===== src/rtl/lif_neuron_core.sv =====
// Leaky integrate-and-fire neuron that sits behind the synaptic weight RAM and emits AER spike requests.
// Build option: define SPIKE_COUNT_EN to include the saturating accepted-spike counter on spike_count.
module lif_neuron_core #(
  parameter logic [3:0] NEURON_ID     = 4'd5,
  parameter int         V_WIDTH       = 16,
  parameter int         THRESHOLD     = 1000,
  parameter int         LEAK_PERIOD   = 16,
  parameter int         LEAK_AMOUNT   = 1,
  parameter int         REFRAC_CYCLES = 8
) (
  input  logic                      clk,
  input  logic                      rst,
  input  logic                      ev_valid,
  input  logic signed [10:0]        weight_in,
  input  logic                      aer_ack,
  output logic                      aer_req,
  output logic [3:0]                aer_addr,
  output logic signed [V_WIDTH-1:0] v_mem,
  output logic                      busy,
  output logic [15:0]               spike_count
);

  localparam int LCW = (LEAK_PERIOD > 1) ? $clog2(LEAK_PERIOD) : 1;
  localparam int RCW = (REFRAC_CYCLES > 0) ? $clog2(REFRAC_CYCLES + 1) : 1;

  localparam logic signed [V_WIDTH-1:0] LEAK_V   = V_WIDTH'(LEAK_AMOUNT);
  localparam logic signed [V_WIDTH-1:0] THRESH_V = V_WIDTH'(THRESHOLD);
  localparam logic signed [V_WIDTH-1:0] V_MAX    = {1'b0, {(V_WIDTH-1){1'b1}}};
  localparam logic signed [V_WIDTH-1:0] V_MIN    = {1'b1, {(V_WIDTH-1){1'b0}}};

  typedef enum logic [1:0] {
    ST_INTEGRATE = 2'd0,
    ST_FIRE      = 2'd1,
    ST_REFRACT   = 2'd2
  } state_t;

  state_t                     state_q, state_d;
  logic signed [V_WIDTH-1:0]  v_q, v_d;
  logic                       req_q, req_d;
  logic [3:0]                 addr_q, addr_d;
  logic [RCW-1:0]             refrac_q, refrac_d;
  logic [LCW-1:0]             leak_cnt_q, leak_cnt_d;
  logic                       pend_q;

  logic                       leak_tick;
  logic signed [V_WIDTH-1:0]  v_leak;
  logic signed [V_WIDTH:0]    v_sum;
  logic signed [V_WIDTH-1:0]  v_sat;
  logic signed [V_WIDTH-1:0]  v_int;

  // Free-running leak timer; runs regardless of neuron state.
  always_comb begin
    leak_tick  = (leak_cnt_q == LCW'(LEAK_PERIOD - 1));
    leak_cnt_d = leak_tick ? '0 : leak_cnt_q + LCW'(1);
  end

  // Leak moves toward zero and stops there rather than crossing sign.
  always_comb begin
    v_leak = v_q;
    if (leak_tick) begin
      if (v_q > LEAK_V) begin
        v_leak = v_q - LEAK_V;
      end else if (v_q < -LEAK_V) begin
        v_leak = v_q + LEAK_V;
      end else begin
        v_leak = '0;
      end
    end
  end

  always_comb begin
    v_sum = $signed({v_leak[V_WIDTH-1], v_leak}) +
            $signed({{(V_WIDTH-10){weight_in[10]}}, weight_in});
    v_sat = v_sum[V_WIDTH-1:0];
    if (v_sum[V_WIDTH] != v_sum[V_WIDTH-1]) begin
      v_sat = v_sum[V_WIDTH] ? V_MIN : V_MAX;
    end
    v_int = pend_q ? v_sat : v_leak;
  end

  always_comb begin
    state_d  = state_q;
    v_d      = v_q;
    req_d    = req_q;
    addr_d   = addr_q;
    refrac_d = refrac_q;
    case (state_q)
      ST_INTEGRATE: begin
        if (v_int >= THRESH_V) begin
          v_d     = '0;
          req_d   = 1'b1;
          addr_d  = NEURON_ID;
          state_d = ST_FIRE;
        end else begin
          v_d = v_int;
        end
      end
      ST_FIRE: begin
        v_d = '0;
        if (aer_ack) begin
          req_d    = 1'b0;
          addr_d   = 4'd0;
          refrac_d = RCW'(REFRAC_CYCLES);
          state_d  = (REFRAC_CYCLES == 0) ? ST_INTEGRATE : ST_REFRACT;
        end
      end
      ST_REFRACT: begin
        v_d      = '0;
        refrac_d = refrac_q - RCW'(1);
        if (refrac_q <= RCW'(1)) begin
          state_d = ST_INTEGRATE;
        end
      end
      default: begin
        state_d = ST_INTEGRATE;
        v_d     = '0;
        req_d   = 1'b0;
        addr_d  = 4'd0;
      end
    endcase
  end

  always_ff @(posedge clk) begin
    if (rst) begin
      state_q    <= ST_INTEGRATE;
      v_q        <= '0;
      req_q      <= 1'b0;
      addr_q     <= 4'd0;
      refrac_q   <= '0;
      leak_cnt_q <= '0;
      pend_q     <= 1'b0;
    end else begin
      state_q    <= state_d;
      v_q        <= v_d;
      req_q      <= req_d;
      addr_q     <= addr_d;
      refrac_q   <= refrac_d;
      leak_cnt_q <= leak_cnt_d;
      pend_q     <= ev_valid;
    end
  end

  assign aer_req  = req_q;
  assign aer_addr = addr_q;
  assign v_mem    = v_q;
  assign busy     = (state_q != ST_INTEGRATE);

`ifdef SPIKE_COUNT_EN
  logic        hs_accept;
  logic [15:0] spike_cnt_q;

  assign hs_accept = (state_q == ST_FIRE) && aer_ack;

  always_ff @(posedge clk) begin
    if (rst) begin
      spike_cnt_q <= 16'd0;
    end else if (hs_accept && (spike_cnt_q != 16'hFFFF)) begin
      spike_cnt_q <= spike_cnt_q + 16'd1;
    end
  end

  assign spike_count = spike_cnt_q;
`else
  assign spike_count = 16'd0;
`endif

endmodule

===== config.mk =====
export PLATFORM = ihp-sg13g2
export DESIGN_NAME = lif_neuron_core
export DESIGN_NICKNAME = d
export VERILOG_FILES = /design/src/rtl/lif_neuron_core.sv
export SDC_FILE = /design/constraint.sdc
export NUM_CORES = 1
export LEC_CHECK = 0
export ABC_AREA = 1
export BUFFER_PORTS_ARGS = -buffer_cell sg13g2_buf_2
export CAP_MARGIN = 25
export CORE_UTILIZATION = 53
export DETAILED_ROUTE_END_ITERATION = 16
export PLACE_DENSITY = 0.8
export SLEW_MARGIN = 30
export SYNTH_ARGS = -nofsm -noshare
export SYNTH_HDL_FRONTEND = slang
export SYNTH_SLANG_ARGS = --single-unit
export TNS_END_PERCENT = 10

===== constraint.sdc =====
create_clock -name clk -period 3.3 [get_ports clk]
set_input_delay 0.165 -clock clk [delete_from_list [all_inputs] [get_ports clk]]
set_output_delay 0.165 -clock clk [all_outputs]
set_load 0.02 [all_outputs]

; Yosys cells after proc, flatten, opt, wreduce, memory -nomap -nowiden
; Cells that the tools add are included.
[op_classes]
addsub = 5
n_lt_le_gt_ge = 4
n_eq_ne = 7
n_mux = 18
bitwise_logic = 2
n_reduce_logical = 8
[ops]
columns = op, count
row1 = two-way mux 16 bit, 6
row2 = adder 16 x 11 -> 17 bit, 1
row3 = adder 16 x 2 -> 16 bit (second input constant), 1
row4 = greater-or-equal comparator 16 x 11 -> 1 bit (second input constant), 1
row5 = > comparator 16 x 2 -> 1 bit (second input constant), 1
row6 = < comparator 16 x 1 -> 1 bit (second input constant), 1
row7 = subtractor 16 x 2 -> 16 bit (second input constant), 1
row8 = two-way mux 4 bit, 3
row9 = one-hot mux 4 bit (3 select lines), 1
row10 = one-hot mux 4 bit (2 select lines), 1
row11 = two-way mux 2 bit, 3
row12 = != test 2 bit (second input constant), 3
row13 = one-hot mux 2 bit (3 select lines), 1
row14 = AND reduction 3 bit, 2
row15 = adder 4 x 1 -> 4 bit (second input constant), 1
row16 = == test 4 bit (second input constant), 1
row17 = less-or-equal comparator 4 x 1 -> 1 bit (second input constant), 1
row18 = nonzero test 2 bit, 2
row19 = subtractor 4 x 1 -> 4 bit (second input constant), 1
row20 = one-hot mux 1 bit (3 select lines), 1
row21 = OR reduction 3 bit, 1
row22 = == test 2 x 1 -> 1 bit (second input constant), 1
row23 = == test 2 bit (second input constant), 1
row24 = logical NOT 2 bit, 1
row25 = other kinds (5), 7
[word_totals]
reg_bits = 32
in_bits = 15
output_inout_bits = 38
word_cells = 51

; Longest topological paths before layout
; Gate-level depths: netlist of the first run.
[logic_depth]
depth_word = 11
ltp_mapped = 39
depth_no_buf = 39

; Least setup slack after synthesis of the first run
; No wires, ideal clock.
[synth_timing]
path_kind = register to register
from = register v_q[0] (netlist: v_mem[0])
to = register v_q[15] (netlist: v_mem[15])
setup_ps = 124
arrival_time_ps = 3286
required_time_ps = 3176
setup_slack_ps = -110
path_stages_with_launch = 40
n_path_buf = 3
synth_period_minus_slack_ps = 3410
cell_sequence = dfrbpq_1 nand2_2 nor3_2 nand3_1 nor3_2 nand3_1 nor3_2 nand3_1 nand2_2 nand2_2 nand2_1 nand2_2 nand2_2 xnor2_1 nor2b_2 nor2b_2 nand2_2 nand3_1 (+4 left out) nand2_2 nand3_1 a21oi_2 nand4_1 nand3_1 buf_4 nand2_1 nor2b_1 nor2b_2 nand2_1 nor2_2 nand2_1 nand2_2 nand2_2 nand3_1 buf_8 buf_16 nor2_1
[synth_via]
elab_chain_cells = 10
elab_cells_between_ends = 14
cone_classes = add/sub: 3 / order compare: 3 / eq/ne: 1 / mux: 6 / reduce/logical: 1
[synth_lines]
columns = item, line
row1 = "start, declared", 38  ; logic signed [V_WIDTH-1:0] v_q, v_d;
row2 = "start signal, assigned", 134  ; v_q <= v_d;
row3 = adder 16 x 2 -> 16 bit or < comparator 16 x 1 -> 1 bit (tied branches), "64, 63"
row4 = two-way mux 16 bit, 63  ; end else if (v_q < -LEAK_V) begin
row5 = two-way mux 16 bit, 61  ; if (v_q > LEAK_V) begin
row6 = two-way mux 16 bit (*), 60  ; if (leak_tick) begin
row7 = adder 16 x 11 -> 17 bit, 72  ; v_sum = $signed({v_leak[V_WIDTH-1], v_leak}) +
row8 = two-way mux 16 bit or != test 1 bit (tied branches), "76, 75"
row9 = two-way mux 16 bit, 75  ; if (v_sum[V_WIDTH] != v_sum[V_WIDTH-1]) begin
row10 = two-way mux 16 bit (*), 78  ; v_int = pend_q ? v_sat : v_leak;
row11 = greater-or-equal comparator 16 x 11 -> 1 bit, 89  ; if (v_int >= THRESH_V) begin
row12 = OR reduction 3 bit (no source line), n/a
; Mark *: on every way between the ends. The rest lies on a longest branch, timed or not.
; A chain may end at the register's enable or synchronous reset.

; Final worst setup path of the first run
[layout_timing]
from = register v_q[1] (netlist: v_mem[1])
to = register v_q[6] (netlist: v_mem[6])
; Same word-level chain as after synthesis.

==> results of run 1 <==
[final cells by class]
class | instances | area, um2 | area share (%)
Tie cell | 46 | 334 | 5.17
Multi-Input combinational cell | 338 | 3140 | 48.7
Clock buffer | 7 | 87.1 | 1.35
Sequential cell | 28 | 1380 | 21.4
Timing Repair Buffer | 145 | 1180 | 18.3
Inverter | 60 | 330 | 5.12
[per-stage QoR]
step	std cells	setup WS [ns]	hold WS, ns
floorplan	504	-0.0955	0.244
CTS	620	-0.0366	0.0902
global placement	579	-0.00531	0.260
global route	624	-0.456	0.0881
finish	624	-0.164	0.0988
detailed placement	579	-0.172	0.257
[layer usage]
| layer | wire (um) | GRT usage [%] | vias up |
|---|---|---|---|
| Metal4 | 650 | 0.214 | 0 |
| Metal1 | - | - | 1737 |
| Metal5 | 0 | 0 | - |
| Metal3 | 4480 | 12.3 | 127 |
| Metal2 | 6110 | 23.8 | 1352 |
[state kept, by name, summed over array words and instances, names as in the netlist]
register and flops:
aer_addr 1, state_q 2, refrac_q 4, v_mem 16, leak_cnt_q 4, pend_q 1
[Yosys cell counts, types with 2 or more instances]
cell type | n | area share (%)
nand2_1 | 77 | 11
inv_1 | 59 | 6.3
nor2_1 | 52 | 7.4
nand3_1 | 40 | 7.1
a21oi_1 | 34 | 6.1
buf_1 | 29 | 4.1
dfrbpq_1 | 28 | 27
o21ai_1 | 26 | 4.6
nor2b_1 | 22 | 3.9
nand2_2 | 18 | 3.9
xnor2_1 | 16 | 4.6
nor3_1 | 12 | 2.1
nor2b_2 | 9 | 2.3
and2_1 | 5 | 0.89
xor2_1 | 5 | 1.4
nor2_2 | 4 | 0.86
a22oi_1 | 3 | 0.64
nand2b_1 | 3 | 0.54
nand4_1 | 3 | 0.64
nor3_2 | 3 | 0.96
a21o_1 | 2 | 0.50
nor4_1 | 2 | 0.43
[power by group]
group          switching (mW)  internal, mW  total (mW)
logic                   0.214         0.149       0.363
registers              0.0131         0.488       0.501
clock network          0.0678        0.0628       0.131
total                   0.295         0.700       0.995
[worst min-delay path by stage]
stage,startpoint,to,slack [ns],depth (start not counted)
after detailed placement,leak_cnt_q[0],leak_cnt_q[0],0.26,1
final,rst,pend_q,0.1,2
after CTS,rst,pend_q,0.09,2
after global placement,leak_cnt_q[0],leak_cnt_q[0],0.26,1
after floorplan,leak_cnt_q[0],leak_cnt_q[0],0.24,1
after global routing,rst,pend_q,0.09,2
[critical path, delay by kind of cell (launching register included)]
kind | cells | cell delay, ns
AOI/OAI and AO/OA | 2 | 0.19
xor gates and xnor gates | 1 | 0.10
buffers and inverters | 4 | 0.38
DFF | 1 | 0.20
and+or+nand+nor | 32 | 2.49
[logic make-up after synthesis]
group	synth area share, %
AO/OA/AOI/OAI	12.1
buffers and inverters	12.3
other	0.286
flip-flops	27.0
AND/OR/NAND/NOR	42.3
XOR/XNOR	6.00
[timing repair]
action                                  in CTS  in global routing
endpoints found under the setup margin      18                 18
setup buffers                               34                  5
pin swaps                                   13                 11
resized for setup                           15                  9
==> metrics.txt, run 1 <==
Reg2Reg Setup Slack -0.16 ns; routed vias/inst 5.15; Post-Syn Area per Cell 11.0 um2; CORE AREA 9210 um2; worst r2r src v_mem[1]; status finished, violations left; prevailing post-synth register cell dfrbpq_1; CP max-delay cell dfrbpq_2; Chip Height 133 um; fin crit period 3.46 ns; highest clock rate 289 MHz; unrepaired setup endpoints after global routing yes; CTS Buf Count 5; CTS tree done; Max-Cap Viols 0; Yosys warning total 1; Final Core Density 70.1%; CP peak stage delay 0.20 ns; Pre-Repair DR Iteration Count 4; Setup CP Type flip-flop to flip-flop; first-pass GRT wire length 17.7 mm; Sink Count 28; final wirelength 11.2 mm; post-route ant nets 0; Synth Register Bits 28; final setup fails 18; DIE AREA 17700 um2; Critical R2R Capture v_mem[6]; failing checks negative setup slack; CTS HTree Levels 2; VDD IR-drop max 0.00115 V; Global Route Usage Sum 8.68%; Filler cells 508; GRT overflow 0; Reg2Reg Depth 39; Initial Utilization 55.2%; Worst Tran Pin Value 0.300 ns; routed len/inst 18.0 um; Final Hold Violating Endpoints 0; Max-Slew Margin vs Limit 88.0%; share of cells above drive strength 1 17.1%; clock buffer depth 2; Diodes inserted 0; PwrDens 154 nW/um2; fin worst setup slack -0.164 ns; Post-Syn Area 5080 um2; Pwr Total 995 uW; CP Launch Type flip-flop; area delta synth->final 27.0%; Die X 133 um; Placement Cell Area 5990 um2; vias in the first global route 3070; hold_buf cts 0; Post-layout nets 639; clk_skew 0.00453 ns; final instance area 6450 um2; worst path arrival time 3.55 ns; pins over their slew limit 0; # rows 25; Worst setup EP type flip-flop; IO Pins 53; Synth Instances 460; Worst-path clk slew 0.05 ns; # DRC 0; Tapcells 0; hold crit path type input pin to flip-flop; Pleak 198 nW; crit path from v_mem[1]; PortBufs 34; Vias 3216; most common cell after layout, fill and taps aside buf_1; Post-DP HPWL 8.95 mm; max-fanout violation count 0; worst-path fanout max 8; Skew-Pair Late Insertion Delay 0.20 ns; fin crit share 105%; highest-count cells in the layout ignoring fill and taps buf_1 (102), nand2_1 (70), inv_1 (58); Initial DRC Count 283; Yosys cell types 30; largest net degree at the start of global routing 9; CP Data Required Time 3.38 ns; Final GP Congestion 0.465; Root Buffer buf_4; Seq/Total Area, Yosys 27.0%; critical path's most frequent cell nand2_2; crit path to v_mem[6]; Fin Setup TNS -2.46 ns; initial antenna violation count 0
(Power assumes the default switching activity.)
==> inputs of run 2 (changes only) <==
--- a/config.mk
+++ b/config.mk
@@ -5,12 +5,13 @@
 export SDC_FILE = /design/constraint.sdc
 export NUM_CORES = 1
 export LEC_CHECK = 0
-export ABC_AREA = 1
+export ABC_AREA = 0
 export BUFFER_PORTS_ARGS = -buffer_cell sg13g2_buf_2
 export CAP_MARGIN = 25
-export CORE_UTILIZATION = 53
+export CORE_MARGIN = 20
+export CORE_UTILIZATION = 56
 export DETAILED_ROUTE_END_ITERATION = 16
-export PLACE_DENSITY = 0.8
+export PLACE_DENSITY = 0.81
 export SLEW_MARGIN = 30
 export SYNTH_ARGS = -nofsm -noshare
 export SYNTH_HDL_FRONTEND = slang
==> metrics.txt, run 2 <==
fin crit share 94.8%; clk_skew 0.00710 ns; area delta synth->final 7.60%; crit-path cells nand4_1 -> buf_1 -> nor2_1 -> a221oi_1 -> nand3b_1 -> a221oi_1 -> nor2b_2 -> o21ai_1 -> nand3_1 -> buf_1 -> nand4_1 -> a22oi_1 -> nand2_2 -> buf_2 -> a21oi_2; Diodes inserted 0; hold crit path type input pin to flip-flop; CTS HTree Levels 2; Post-DP HPWL 14.0 mm; CORE AREA 11800 um2; Clock power frac 14.1%; Cells after DPL 650; Global Route Usage Sum 9.57%; VDD IR-drop max 0.00145 V; leading area contributor after synthesis dfrbpq_1; vias in the first global route 4265; Post-Syn Area 7040 um2; Seq/Total Area, Yosys 19.5%; # DRC 0; Post-layout nets 688; Sequential Power Share 53.8%; most common cell after layout, fill and taps aside buf_1; Top delay family on crit path simple AND/OR/NAND/NOR gates; post-route ant nets 0; max FFs per register 16; fin crit period 3.13 ns; WP buf/inv 3; top cells by count, synth nor2_1 (46), buf_1 (44), nand2_1 (44); hold_buf cts 0; Setup CP Type flip-flop to flip-flop; Post-Syn Area per Cell 11.9 um2; worst path arrival time 3.20 ns; Synth Register Bits 28; # rows 28; first-pass GRT wire length 26.5 mm; internal power 642 uW; Gate power share 32.1%; Placement Cell Area 7360 um2; IO Pins 53; Yosys top cell area share 19.5%; PortBufs 34; Pre-Repair DR Iteration Count 5; Die X 152 um; Initial DRC Count 514; Max-Slew Margin vs Limit 84.7%; initial antenna violation count 0; CP peak stage delay 0.30 ns; Initial Utilization 59.5%; worst-path fanout max 8; CP max-delay cell a22oi_1; Pleak 289 nW; highest-count cells in the layout ignoring fill and taps buf_1 (66), nor2_1 (46), nand2_1 (44); Worst Tran Pin Value 0.384 ns; share of cells above drive strength 1 10.4%; routed vias/inst 7.10; Max-Cap Viols 0; status completed; Final GP Congestion 0.593; Tapcells 0; DIE AREA 23100 um2; CTS Buf Count 5; Yosys cell types 37; largest net degree at the start of global routing 9; prevailing post-synth register cell dfrbpq_1; Synth Instances 590; GRT overflow 0; Root Buffer buf_4; final wirelength 17.3 mm; largest cells by area after synthesis dfrbpq_1 (19%), a21oi_1 (5.3%), o21ai_1 (5.3%), nor2_1 (4.7%), buf_1 (4.5%); Worst setup EP type flip-flop; final setup fails 0; highest clock rate 320 MHz; PwrDens 122 nW/um2; Sw Ratio 30.3%; CP Launch Type flip-flop; clock buffer depth 2; Chip Height 152 um; CP Data Required Time 3.37 ns; Sink Count 28; Vias 4764; CTS tree done; Skew-Pair Late Insertion Delay 0.20 ns; pins over their slew limit 0; count leader, synth nor2_1; Non-Filler Instances 671; Final Hold Violating Endpoints 0; Filler cells 698; max-fanout violation count 0; Net Sw Power 279 uW; Yosys warning total 1; routed len/inst 25.8 um; Final Core Density 64.0%; Worst-path clk slew 0.05 ns; final instance area 7580 um2
## run 2: final cells by class
type	instances	area, um2	area share, %
multi-input combinational	460	4800	63.4
timing repair buffer	108	865	11.4
sequential	28	1370	18.1
tie	46	334	4.41
clock buffer	5	72.6	0.958
inverter	24	131	1.72
## run 2: logic make-up (layout without fill, tap and decap cells)
group           Yosys count  in the layout  share of synthesized area [%]
simple gates            296            296                           41.3
other cells               2             46                          0.206
mux                      12             12                           3.09
xor+xnor                 16             16                           3.30
compound gates          136            136                           20.4
flops                    28             28                           19.5
buf+inv                 100            137                           12.2
## run 2: per-stage QoR
step	setup WS, ns	hold slack, ns	power (mW)	TNS, ns
floorplan	0.584	0.255	0.725	0
global placement	0.189	0.314	0.772	0
detailed placement	0.0936	0.321	0.780	0
CTS	0.0741	0.101	0.908	0
global route	-0.0254	0.0999	0.960	-0.103
finish	0.172	0.109	0.922	0
## run 2: path summary, 6_finish.rpt
check | start | to | slack [ns] | depth (start not counted)
setup / recovery | v_mem[3] | v_mem[9] | 0.17 | 15
hold / removal | ev_valid | pend_q | 0.11 | 2
hold reg to reg | leak_cnt_q[0] | leak_cnt_q[0] | 0.34 | 1
setup reg to reg | v_mem[3] | v_mem[9] | 0.17 | 15
## run 2: what timing repair did
| item | CTS | global route |
|---|---|---|
| setup endpoints to repair | 0 | 16 |
| resized for setup | 0 | 3 |
| setup buffers | 0 | 16 |
## run 2: per-layer routing
| metal | global-route usage (%) | wire length, um | up-vias |
|---|---|---|---|
| Metal5 | 0.167 | 80 | - |
| Metal4 | 0.511 | 1550 | 5 |
| Metal3 | 15.1 | 7800 | 311 |
| Metal2 | 23.5 | 7890 | 2185 |
| Metal1 | - | - | 2263 |
## run 2: power groups by stage
stage          Clock, mW  Combinational, mW  Sequential, mW
2_1_floorplan          0              0.223           0.501
3_3_place_gp           0              0.271           0.502
3_5_place_dp           0              0.277           0.502
4_1_cts            0.134              0.279           0.495
5_1_grt            0.143              0.319           0.497
6_report           0.130              0.295           0.496
==> inputs of run 3 (changes only) <==
--- a/config.mk
+++ b/config.mk
@@ -8,7 +8,8 @@
 export ABC_AREA = 0
 export BUFFER_PORTS_ARGS = -buffer_cell sg13g2_buf_2
 export CAP_MARGIN = 25
-export CORE_MARGIN = 20
+export CORE_ASPECT_RATIO = 1.1
+export CORE_MARGIN = 18
 export CORE_UTILIZATION = 56
 export DETAILED_ROUTE_END_ITERATION = 16
 export PLACE_DENSITY = 0.81
==> metrics.txt, run 3 (synthesized netlist as in run 2, its figures left out) <==
Post-layout nets 694; Top delay family on crit path simple AND/OR/NAND/NOR gates; routed len/inst 25.4 um; Worst setup EP type flip-flop; Setup CP Type flip-flop to flip-flop; post-route ant nets 0; Die X 143 um; Pleak 306 nW; internal power 642 uW; Final GP Congestion 0.517; WP buf/inv 2; Filler cells 690; clk_skew 0.0108 ns; Critical R2R Capture v_mem[5]; GRT overflow 0; Root Buffer buf_4; Initial DRC Count 691; worst-path fanout max 8; fin crit share 96.3%; max-fanout violation count 0; highest clock rate 315 MHz; PwrDens 122 nW/um2; Reg2Reg Depth 15; Fin Setup TNS 0 ns; DP Worst Slack 0.0805 ns; VDD IR-drop max 0.00140 V; Pre-Repair DR Iteration Count 5; CP Data Required Time 3.37 ns; hold crit path type input pin to flip-flop; Fin Hold WS 0.117 ns; crit-path cells nor4_2 -> buf_1 -> and4_1 -> nor2_2 -> a221oi_1 -> and4_1 -> a22oi_1 -> nor2_1 -> nand3_1 -> or4_1 -> nand4_1 -> and4_1 -> nand4_1 -> buf_2 -> a21oi_1; Sw Ratio 30.7%; largest net degree at the start of global routing 9; area delta synth->final 8.17%; Net Sw Power 284 uW; final setup fails 0; Vias 4773; final wirelength 17.2 mm; Skew-Pair Late Insertion Delay 0.20 ns; CTS Buf Count 5; Global Route Usage Sum 10.4%; CP Launch Type flip-flop; Worst Tran Pin Value 0.378 ns; Hold Path Stages 2; Sequential Power Share 53.6%; Final Hold Violating Endpoints 0; # rows 30; pins over their slew limit 0; fin worst setup slack 0.123 ns; Tapcells 0; Diodes inserted 0; CTS HTree Levels 2; CTS tree done; CP max-delay cell and4_1; Initial Utilization 58.3%; hold_sp ev_valid; crit path from v_mem[5]; clock buffer depth 2; Post-DP HPWL 14.0 mm; Max-Slew Margin vs Limit 84.9%; # DRC 0; CP peak stage delay 0.28 ns; Clock power frac 14.3%; worst path arrival time 3.24 ns; routed vias/inst 7.05; vias in the first global route 4262; critical path's most frequent cell and4_1; PortBufs 34; CORE AREA 12100 um2; share of cells above drive strength 1 10.3%; max FFs per register 16; Sink Count 28; fin crit period 3.18 ns; Gate power share 32.1%; Worst-path clk slew 0.05 ns; status completed; DIE AREA 22000 um2; WHS Endpoint pend_q; IO Pins 53; Cells after DPL 661; initial antenna violation count 0; worst r2r src v_mem[5]; Non-Filler Instances 677; hold_buf cts 0; Chip Height 154 um; first-pass GRT wire length 26.6 mm; Max-Cap Viols 0; Reg2Reg Setup Slack 0.12 ns; highest-count cells in the layout ignoring fill and taps buf_1 (72), nor2_1 (45), nand2_1 (44); most common cell after layout, fill and taps aside buf_1
-- run 3: changes by cell type in the layout (fill, tap and decap cells not counted) --
cell	previous run	this run
buf_1	66	72
nor3_1	26	27
nor3_2	3	2
nor2_1	46	45
nor2_2	4	5
-- run 3: metal layers --
metal	vias up	GRT usage [%]	share of wire [%]	wire, um
Metal1	2272	-	-	-
Metal2	2169	27.1	46	7980
Metal3	328	15.4	43	7370
Metal4	4	0.124	11	1850
Metal5	-	0	0.12	20
-- run 3: timing repair --
| action | CTS | global route |
|---|---|---|
| setup endpoints to repair | 0 | 13 |
| setup buffers | 0 | 11 |
| gates resized for setup | 0 | 3 |
| endpoints found under the hold margin | 0 | 0 |
-- run 3: how the worst max path moves through the flow --
| stage | slack (ns) | cells after the start | endpoint |
|---|---|---|---|
| after floorplan | 0.58 | 18 | v_mem[5] |
| after global placement | 0.18 | 15 | v_mem[5] |
| after detailed placement | 0.08 | 16 | v_mem[5] |
| after CTS | 0.05 | 15 | v_mem[5] |
| after global routing | -0.01 | 18 | v_mem[2] |
| final | 0.12 | 15 | v_mem[5] |
-- run 3: area by class of cell --
cell class	instances	area [um2]	area share (%)
Clock buffer	5	72.6	0.953
Sequential cell	28	1370	18.0
Inverter	24	131	1.72
Tie cell	46	334	4.38
Timing Repair Buffer	114	909	11.9
Multi-Input combinational cell	460	4800	63.0
-- run 3: power groups by stage --
| stage | combinational, mW | sequential (mW) | clock [mW] |
|---|---|---|---|
| 2_1_floorplan | 0.223 | 0.501 | 0 |
| 3_5_place_dp | 0.281 | 0.503 | 0 |
| 3_3_place_gp | 0.275 | 0.502 | 0 |
| 4_1_cts | 0.283 | 0.496 | 0.134 |
| 6_report | 0.297 | 0.497 | 0.132 |
| 5_1_grt | 0.323 | 0.498 | 0.145 |
-- run 3: worst reg2reg max path, stage delays in order, from the launching register on --
cell,delay [ns]
dfrbpq_1,0.25
nor4_2,0.18
buf_1,0.21
and4_1,0.28
nor2_2,0.10
a221oi_1,0.21
and4_1,0.27
a22oi_1,0.14
nor2_1,0.16
nand3_1,0.23
or4_1,0.25
nand4_1,0.07
and4_1,0.19
nand4_1,0.23
buf_2,0.18
a21oi_1,0.09
-- run 3: stage by stage --
stage | cell area [um2] | total power [mW] | utilization, %
2_1_floorplan | 7360 | 0.725 | -
3_3_place_gp | 7440 | 0.778 | 61.6
3_5_place_dp | 7440 | 0.785 | 61.6
4_1_cts | 7520 | 0.913 | 62.2
5_1_grt | 7620 | 0.966 | 63.0
6_report | 7620 | 0.926 | 63.0
